$ cat src/rtl/cgra_config_sequencer_pkg.sv
// Shared types and constants for the CGRA configuration sequencer.
package cgra_cfg_pkg;

  typedef enum logic [2:0] {
    ST_IDLE    = 3'd0,
    ST_FETCH_A = 3'd1,
    ST_FETCH_D = 3'd2,
    ST_ISSUE   = 3'd3,
    ST_RUN     = 3'd4,
    ST_DONE    = 3'd5,
    ST_ERROR   = 3'd6
  } seq_state_t;

  localparam int unsigned CFG_BUS_W    = 32;
  localparam logic [31:0] CFG_SENTINEL = 32'hFFFF_FFFF;
  localparam logic [31:0] CFG_NOP_ADDR = 32'h0000_0000;

  // States in which a new start is accepted and busy is low.
  function automatic logic is_quiescent(input seq_state_t s);
    return (s == ST_IDLE) || (s == ST_DONE) || (s == ST_ERROR);
  endfunction

endpackage

$ cat src/rtl/cgra_config_sequencer_if.sv
// Control, ROM and CGRA-facing bus of the configuration sequencer.
interface cgra_config_sequencer_if
  import cgra_cfg_pkg::*;
#(
  parameter int ROM_AW = 10,
  parameter int RUN_W  = 16
);
  logic                 start_in;
  logic [RUN_W-1:0]     run_cycles_in;
  logic                 rom_en_out;
  logic [ROM_AW-1:0]    rom_addr_out;
  logic [CFG_BUS_W-1:0] rom_data_in;
  logic [CFG_BUS_W-1:0] config_addr_out;
  logic [CFG_BUS_W-1:0] config_data_out;
  logic                 config_valid_out;
  logic                 cgra_run_out;
  logic                 busy_out;
  logic                 done_out;
  logic                 error_out;

  modport master (
    input  start_in, run_cycles_in, rom_data_in,
    output rom_en_out, rom_addr_out, config_addr_out, config_data_out,
           config_valid_out, cgra_run_out, busy_out, done_out, error_out
  );

  modport slave (
    output start_in, run_cycles_in, rom_data_in,
    input  rom_en_out, rom_addr_out, config_addr_out, config_data_out,
           config_valid_out, cgra_run_out, busy_out, done_out, error_out
  );
endinterface

$ cat src/rtl/cgra_config_sequencer_counter.sv
// Loadable saturating down-counter timing the datapath run phase.
module cfg_run_counter #(
  parameter int W = 16
) (
  input  logic         clk_in,
  input  logic         reset_in,
  input  logic         load,
  input  logic [W-1:0] load_value,
  input  logic         dec,
  output logic [W-1:0] count,
  output logic         zero
);
  logic [W-1:0] count_r;

  // Load wins over decrement; never wraps below zero.
  always_ff @(posedge clk_in or negedge reset_in) begin
    if (!reset_in) begin
      count_r <= {W{1'b0}};
    end else if (load) begin
      count_r <= load_value;
    end else if (dec && (count_r != {W{1'b0}})) begin
      count_r <= count_r - W'(1);
    end else begin
      count_r <= count_r;
    end
  end

  assign count = count_r;
  assign zero  = (count_r == {W{1'b0}});
endmodule

$ cat src/rtl/cgra_config_sequencer.sv
// Walks a ROM of (address, data) pairs onto the CGRA config bus, then runs the datapath.
module cgra_config_sequencer
  import cgra_cfg_pkg::*;
#(
  parameter int          ROM_AW   = 10,
  parameter int          RUN_W    = 16,
  parameter logic [31:0] SENTINEL = CFG_SENTINEL
) (
  input logic                      clk_in,
  input logic                      reset_in,
  cgra_config_sequencer_if.master  bus
);
  seq_state_t           state_r;
  logic [ROM_AW-1:0]    ptr_r;
  logic [ROM_AW-1:0]    ptr_next_s;
  logic [CFG_BUS_W-1:0] addr_r;
  logic [CFG_BUS_W-1:0] data_r;
  logic                 valid_r;
  logic                 start_ok_s;
  logic [RUN_W-1:0]     cnt_value_s;
  logic                 cnt_zero_s;

  assign start_ok_s = is_quiescent(state_r) && bus.start_in;
  assign ptr_next_s = ptr_r + ROM_AW'(2);

  cfg_run_counter #(.W(RUN_W)) u_run_counter (
    .clk_in     (clk_in),
    .reset_in   (reset_in),
    .load       (start_ok_s),
    .load_value (bus.run_cycles_in),
    .dec        (state_r == ST_RUN),
    .count      (cnt_value_s),
    .zero       (cnt_zero_s)
  );

  // Sequencer FSM with pointer and config-pair capture registers.
  always_ff @(posedge clk_in or negedge reset_in) begin
    if (!reset_in) begin
      state_r <= ST_IDLE;
      ptr_r   <= {ROM_AW{1'b0}};
      addr_r  <= {CFG_BUS_W{1'b0}};
      data_r  <= {CFG_BUS_W{1'b0}};
      valid_r <= 1'b0;
    end else begin
      valid_r <= 1'b0;
      case (state_r)
        ST_IDLE, ST_DONE, ST_ERROR: begin
          if (bus.start_in) begin
            state_r <= ST_FETCH_A;
            ptr_r   <= {ROM_AW{1'b0}};
          end else begin
            state_r <= state_r;
          end
        end
        ST_FETCH_A: state_r <= ST_FETCH_D;
        ST_FETCH_D: begin
          addr_r <= bus.rom_data_in;
          if (bus.rom_data_in == SENTINEL) begin
            state_r <= cnt_zero_s ? ST_DONE : ST_RUN;
          end else begin
            state_r <= ST_ISSUE;
          end
        end
        ST_ISSUE: begin
          data_r  <= bus.rom_data_in;
          valid_r <= 1'b1;
          ptr_r   <= ptr_next_s;
          // Pointer wrap means the ROM ran out without a sentinel.
          state_r <= (ptr_next_s == {ROM_AW{1'b0}}) ? ST_ERROR : ST_FETCH_A;
        end
        ST_RUN: begin
          if (cnt_value_s <= RUN_W'(1)) begin
            state_r <= ST_DONE;
          end else begin
            state_r <= ST_RUN;
          end
        end
        default: state_r <= ST_IDLE;
      endcase
    end
  end

  // ROM port decoded from the fetch states.
  always_comb begin
    bus.rom_en_out   = 1'b0;
    bus.rom_addr_out = {ROM_AW{1'b0}};
    case (state_r)
      ST_FETCH_A: begin
        bus.rom_en_out   = 1'b1;
        bus.rom_addr_out = ptr_r;
      end
      ST_FETCH_D: begin
        bus.rom_en_out   = 1'b1;
        bus.rom_addr_out = ptr_r + ROM_AW'(1);
      end
      default: begin
        bus.rom_en_out   = 1'b0;
        bus.rom_addr_out = {ROM_AW{1'b0}};
      end
    endcase
  end

  assign bus.config_valid_out = valid_r;
  assign bus.config_addr_out  = valid_r ? addr_r : CFG_NOP_ADDR;
  assign bus.config_data_out  = valid_r ? data_r : {CFG_BUS_W{1'b0}};
  assign bus.cgra_run_out     = (state_r == ST_RUN);
  assign bus.busy_out         = !is_quiescent(state_r);
  assign bus.done_out         = (state_r == ST_DONE);
  assign bus.error_out        = (state_r == ST_ERROR);
endmodule

$ cat src/flat_wrapper.sv
// flat-port wrapper written by rule: the top's interface ports become plain ports
module cgra_config_sequencer_flat import cgra_cfg_pkg::*;
#(
  parameter int          ROM_AW   = 10,
  parameter int          RUN_W    = 16,
  parameter logic [31:0] SENTINEL = CFG_SENTINEL
)
  (clk_in, reset_in, bus_start_in, bus_run_cycles_in, bus_rom_data_in, bus_rom_en_out, bus_rom_addr_out, bus_config_addr_out, bus_config_data_out, bus_config_valid_out, bus_cgra_run_out, bus_busy_out, bus_done_out, bus_error_out);
  cgra_config_sequencer_if #(.ROM_AW(ROM_AW), .RUN_W(RUN_W)) bus_i ();
  input logic clk_in;
  input logic reset_in;
  input wire logic [$bits(bus_i.start_in)-1:0] bus_start_in;
  input wire logic [$bits(bus_i.run_cycles_in)-1:0] bus_run_cycles_in;
  input wire logic [$bits(bus_i.rom_data_in)-1:0] bus_rom_data_in;
  output wire logic [$bits(bus_i.rom_en_out)-1:0] bus_rom_en_out;
  output wire logic [$bits(bus_i.rom_addr_out)-1:0] bus_rom_addr_out;
  output wire logic [$bits(bus_i.config_addr_out)-1:0] bus_config_addr_out;
  output wire logic [$bits(bus_i.config_data_out)-1:0] bus_config_data_out;
  output wire logic [$bits(bus_i.config_valid_out)-1:0] bus_config_valid_out;
  output wire logic [$bits(bus_i.cgra_run_out)-1:0] bus_cgra_run_out;
  output wire logic [$bits(bus_i.busy_out)-1:0] bus_busy_out;
  output wire logic [$bits(bus_i.done_out)-1:0] bus_done_out;
  output wire logic [$bits(bus_i.error_out)-1:0] bus_error_out;
  assign bus_i.start_in = bus_start_in;
  assign bus_i.run_cycles_in = bus_run_cycles_in;
  assign bus_i.rom_data_in = bus_rom_data_in;
  assign bus_rom_en_out = bus_i.rom_en_out;
  assign bus_rom_addr_out = bus_i.rom_addr_out;
  assign bus_config_addr_out = bus_i.config_addr_out;
  assign bus_config_data_out = bus_i.config_data_out;
  assign bus_config_valid_out = bus_i.config_valid_out;
  assign bus_cgra_run_out = bus_i.cgra_run_out;
  assign bus_busy_out = bus_i.busy_out;
  assign bus_done_out = bus_i.done_out;
  assign bus_error_out = bus_i.error_out;
  cgra_config_sequencer #(.ROM_AW(ROM_AW), .RUN_W(RUN_W), .SENTINEL(SENTINEL)) u_core (.clk_in(clk_in), .reset_in(reset_in), .bus(bus_i));
endmodule
$ cat config.mk
export PLATFORM = asap7
export DESIGN_NAME = cgra_config_sequencer_flat
export DESIGN_NICKNAME = d
export VERILOG_FILES = /design/src/rtl/cgra_config_sequencer_pkg.sv /design/src/rtl/cgra_config_sequencer_if.sv /design/src/rtl/cgra_config_sequencer_counter.sv /design/src/rtl/cgra_config_sequencer.sv /design/src/flat_wrapper.sv
export SDC_FILE = /design/constraint.sdc
export NUM_CORES = 1
export LEC_CHECK = 0
export BUFFER_PORTS_ARGS = -buffer_cell BUFx2_ASAP7_75t_R
export CELL_PAD_IN_SITES_DETAIL_PLACEMENT = 1
export CELL_PAD_IN_SITES_GLOBAL_PLACEMENT = 2
export CORE_AREA = 1 1 12.4 21
export CORNER = TC
export DETAILED_ROUTE_END_ITERATION = 10
export DIE_AREA = 0 0 13.4 22
export PLACE_DENSITY = 0.82
export REMOVE_ABC_BUFFERS = 1
export SLEW_MARGIN = 20
export SYNTH_ARGS = -nofsm -noshare
export SYNTH_HDL_FRONTEND = slang
export SYNTH_SLANG_ARGS = --single-unit
$ cat constraint.sdc
# times in ps, capacitances in fF
create_clock -name clk_in -period 750 [get_ports clk_in]
set_input_delay 150 -clock clk_in [delete_from_list [all_inputs] [get_ports clk_in]]
set_output_delay 150 -clock clk_in [all_outputs]
set_load 10 [all_outputs]
==> metrics.txt, run 1 <==
status=finished, final reports clean; Layout area overhead=23.5%; Pleak=57.7 nW; Initial Util=0.325; initial drt markers=95; cell area after synthesis=72.6 sq um; crit path cell chain=INVx1, OR3x2, INVx2, BUFx2; M3 routed WL=926 microns; die area=295 sq um; via/cell ratio=6.12; die width=13.4 microns; drt first pass iters=4; CTS max path bufs=2; Post-route DRC=0; DPL Wire Length=1320 microns; Yosys reg bits=93; Netlist cell types=38; post-synthesis sequential area ratio=0.486; CTS tree=done; M4 routed WL=119 microns; GPL Wtd Cong=0.537; Logic pwr share=0.547; gr usage total=0.0719; Slew HR=0.353; fillcell total=1,422; htree depth=3; Req. time, crit path=600 ps; PortBufs=130; number of global-route vias before repair=5,290; core box area=224 sq um; crit path buf inv count=3; post-synthesis instance total=497; Yosys warning count=1; slew at the pin closest to its max-slew limit=207 ps; power density over the cells=9410 nW/um^2; CTS buffer count=9; Pint=0.432 mW; number of hold violations in the final report=0; skew final=5.61 ps; Fin Setup TNS=0 ps; share of layout cells above drive strength 1=0.276; worst vdd ir=0.00227 V; Seq pwr share=0.357; sw frac=0.489; hold buffers post-CTS=0; global-route wire length before repair=2700 microns; Worst path top cell family by delay=buffers and inverters; maximum clock rate=2.04 GHz; clock power share=0.096; height of the die=22 microns; diode count=0; Post-Place Setup Slack=284 ps; maxcap violations=0; Slowest-stage cell, CP=DFFASRHQNx1; Slew Limit Fails=0; Worst path max stage delay=103 ps; worst-skew pair later-pin latency=66 ps; row count=73; clk root buf=BUFx4; Setup-failing EPs final=0; prevailing post-synth register cell=DFFASRHQNx1; Syn Area/Cell=0.146 sq um; Crit Path Category=flip-flop to output port; Post-synth ARST share=1.00; area leader, netlist=DFFASRHQNx1; routed length on M2=628 microns; Top Ports=131; CP startpoint kind=flip-flop; Multi-input gate area=33.8 sq um; WL per Instance=2.04 microns; largest net degree at the start of global routing=66; Total Wirelength=1740 microns; Worst-path clk slew=25 ps; sw power=0.412 mW; post_cts resized=0; worst hold slack=68.9 ps; Register Area=35.3 sq um; crit path DAT=341 ps; Clock Sinks=93; Final min period=491 ps; largest cells by area after synthesis=DFFASRHQNx1 49%, NOR2x1 17%, AO21x1 10%; Hold Path Class=flip-flop to flip-flop; GRT Residual Overflow=0; NumNets Final=756; top cell type's share of synthesized area=0.486; final cycle utilization of the critical path=0.655; total via count in the routed design=5,218; Worst Setup Slack, final=259 ps; Antenna Violating Nets Remaining=0; critical path capture point type=output port; unrepaired setup endpoints after global routing=false; setup bufs post-CTS=0; Max FO, Critical Path=13
-- worst paths after layout --
check	start	end	slack, ps	cells past startpoint
max in group asynchronous	reset_in	u_core.addr_r[11]	516	2
worst max-delay path	u_core.state_r[2]	bus_rom_addr_out[0]	259	4
min in group asynchronous	reset_in	u_core.u_run_counter.count[15]	95	1
worst min register to register	u_core.ptr_r[3]	u_core.ptr_r[3]	69	1
worst min-delay path	u_core.ptr_r[3]	u_core.ptr_r[3]	69	1
worst max register to register	u_core.state_r[2]	u_core.data_r[15]	267	6
-- logic make-up after synthesis --
kind of cell | Yosys count | synth area share
AND/OR/NAND/NOR | 225 | 0.279
AO/OA/AOI/OAI | 118 | 0.160
adder cells (fa/ha/maj) | 1 | 0.00181
buffers and inverters | 48 | 0.0486
flip-flops | 93 | 0.486
other | 1 | 0.000602
XOR/XNOR | 11 | 0.0245
-- state kept, by name, summed over array words and instances, names as in the netlist --
signal,cells
u_core.addr_r,32
u_core.bus.config_valid_out,1
u_core.data_r,32
u_core.ptr_r,9
u_core.state_r,3
u_core.u_run_counter.count,16
-- area by class of cell --
| cell class | count | area share |
|---|---|---|
| timing repair buffer | 134 | 0.110 |
| sequential | 93 | 0.393 |
| clock buffer | 12 | 0.0156 |
| clock inverter | 1 | 0.000813 |
| tie | 93 | 0.0454 |
| tap | 146 | 0.0475 |
| inverter | 19 | 0.0104 |
| multi-input combinational | 355 | 0.377 |
-- synth_stat cells (2+ instances only) --
cell type / instances
AND4x1: 18
NAND2x1: 12
DFFASRHQNx1: 93
INVx2: 3
AOI21x1: 2
OA21x2: 9
INVx3: 2
AND3x1: 21
OR5x1: 2
XNOR2x2: 9
BUFx3: 5
AO21x1: 84
OR3x1: 10
OR4x1: 2
AND5x1: 3
NOR2x1: 137
AOI211x1: 2
AO32x1: 3
AO211x2: 2
OR2x2: 5
BUFx2: 18
OAI21x1: 11
BUFx6f: 5
INVx1: 14
AND2x2: 12
-- per-stage QoR --
stage	util	cells	area [sq um]	power, mW
floorplan	-	560	74.0	0.685
global placement	0.395	840	88.2	0.764
detailed placement	0.395	840	88.2	0.771
CTS	0.401	853	89.7	0.851
global route	0.401	853	89.7	0.876
finish	0.401	853	89.7	0.844
-- per-layer routing --
layer	part of all wire	GRT usage	vias to the layer above
M7	0	0	-
M5	0.036	0.0232	0
M4	0.069	0.0204	62
M6	0	0	0
M1	-	-	1986
M2	0.36	0.142	2909
M3	0.53	0.162	261
-- layout by cell type, fill, tap and decap left out, types with 2 or more instances in the layout --
| cell type | instances |
|---|---|
| OR2x2 | 5 |
| AOI21x1 | 2 |
| AND2x2 | 12 |
| AO21x1 | 84 |
| BUFx4 | 9 |
| XNOR2x2 | 9 |
| BUFx10 | 2 |
| OR5x1 | 2 |
| AND3x1 | 21 |
| INVx1 | 14 |
| BUFx3 | 4 |
| DFFASRHQNx1 | 93 |
| NOR2x1 | 137 |
| AND5x1 | 3 |
| TIEHIx1 | 93 |
| AO211x2 | 2 |
| INVx3 | 3 |
| OAI21x1 | 11 |
| INVx2 | 3 |
| OR3x1 | 10 |
| AOI211x1 | 2 |
| OR4x1 | 2 |
| AND4x1 | 18 |
| OA21x2 | 9 |
| BUFx2 | 130 |
| AO32x1 | 3 |
| NAND2x1 | 12 |
-- power by group through the flow --
stage          Combinational (mW)  Clock (mW)  Sequential (mW)
5_1_grt                     0.483      0.0868            0.306
4_1_cts                     0.466      0.0831            0.302
3_3_place_gp                0.459           0            0.305
2_1_floorplan               0.369           0            0.316
6_report                    0.462      0.0807            0.301
3_5_place_dp                0.465           0            0.306
Note: power is estimated with default switching activity, not from simulation.
==> inputs of run 2 (changes only) <==
- clock period: 750 -> 480 ps (I/O delays scaled with it)
==> metrics.txt, run 2 (synthesized netlist as in run 1, its figures left out) <==
Crit Path Category=flip-flop to output port; share of layout cells above drive strength 1=0.281; Final min period=431 ps; drt first pass iters=3; WL per Instance=2.10 microns; skew final=4.66 ps; fin area=89.9 sq um; global-route wire length before repair=2810 microns; DPL Wire Length=1380 microns; final cycle utilization of the critical path=0.898; Top Ports=131; number of hold violations in the final report=0; core box area=224 sq um; sw frac=0.497; row count=73; CTS buffer count=9; largest net degree at the start of global routing=64; CTS max path bufs=2; Area after DPL=88.6 sq um; Multi-input gate area=33.8 sq um; die area=295 sq um; Pleak=58.1 nW; critical path capture point type=output port; Initial Util=0.325; final core occ=0.402; Layout area overhead=23.9%; slew at the pin closest to its max-slew limit=177 ps; crit path DAT=335 ps; diode count=0; placed cells=843; Hold Path Class=input port to async pin; Worst-path clk slew=28 ps; maximum clock rate=2.32 GHz; Logic pwr share=0.552; die width=13.4 microns; via/cell ratio=6.16; setup bufs post-CTS=0; GRT Residual Overflow=0; height of the die=22 microns; Fin Setup TNS=0 ps; Post-route DRC=0; clk root buf=BUFx4; PortBufs=130; hold buffers post-CTS=0; power density over the cells=14,600 nW/um^2; Antenna Violating Nets Remaining=0; sw power=0.654 mW; Seq pwr share=0.358; CTS tree=done; NumNets Final=759; total via count in the routed design=5,287; gr usage total=0.0752; most frequent cells in the layout=137 x NOR2x1, 131 x BUFx2, 93 x DFFASRHQNx1, 93 x TIEHIx1, 84 x AO21x1; Register Area=35.3 sq um; number of global-route vias before repair=5,386; Req. time, crit path=384 ps; clock power share=0.090; Clock Sinks=93; Non-Filler Instances=858; fillcell total=1,416; Setup-failing EPs final=0; GPL Wtd Cong=0.542; status=finished, final reports clean; Slew Limit Fails=0; CP startpoint kind=flip-flop; Pint=0.663 mW; maxcap violations=0; Slew HR=0.448; total power=1.32 mW; post_cts resized=0; most common cell after layout, fill and taps aside=NOR2x1; worst vdd ir=0.00350 V; worst hold slack=39.7 ps; Max FO, Critical Path=10; initial drt markers=86; unrepaired setup endpoints after global routing=false; worst-skew pair later-pin latency=67 ps; Worst Setup Slack, final=48.8 ps; Total Wirelength=1810 microns; htree depth=3; Post-Place Setup Slack=116 ps
run 2: changes by cell type in the layout (fill, tap and decap cells not counted):
cell | previous run | this run
BUFx6f | 1 | 3
BUFx2 | 130 | 131
INVx3 | 3 | 5
INVx4 | 0 | 1
BUFx3 | 4 | 5
BUFx10 | 2 | 0
run 2: final cells by class:
type / count / share of cell area
flip-flops and latches: 93 / 0.392
multi-input cells: 355 / 0.376
repair buffers: 137 / 0.114
well taps: 146 / 0.0473
tie cells: 93 / 0.0452
clock buffers: 11 / 0.0118
inverters: 19 / 0.0104
clock inverters: 4 / 0.00340
run 2: worst paths after layout:
kind	start	endpoint	slack (ps)	cells after the start
worst max-delay path	u_core.state_r[1]	bus_rom_addr_out[7]	49	4
worst min-delay path	reset_in	u_core.ptr_r[4]	40	1
worst max register to register	u_core.state_r[2]	u_core.data_r[15]	105	7
worst min register to register	u_core.ptr_r[3]	u_core.ptr_r[3]	68	1
max in group asynchronous	reset_in	u_core.data_r[25]	332	2
min in group clk_in	bus_run_cycles_in[15]	u_core.u_run_counter.count[15]	45	3
run 2: routing by layer:
metal,up-vias,wire [microns],track usage
M1,1994,-,-
M2,2955,623,0.142
M3,274,973,0.170
M4,64,137,0.0263
M5,0,71,0.0248
M6,0,0,0
M7,-,0,0
run 2: critical path: stages (launching register included):
cell         delay [ps]
DFFASRHQNx1          99
XOR2x1               47
NAND2x1              55
NOR2x1               23
BUFx2                40
run 2: power groups by stage:
stage / combinational (mW) / sequential (mW) / clock, mW
2_1_floorplan: 0.577 / 0.493 / 0
3_3_place_gp: 0.720 / 0.477 / 0
3_5_place_dp: 0.731 / 0.479 / 0
4_1_cts: 0.733 / 0.473 / 0.123
5_1_grt: 0.758 / 0.480 / 0.129
6_report: 0.727 / 0.472 / 0.119
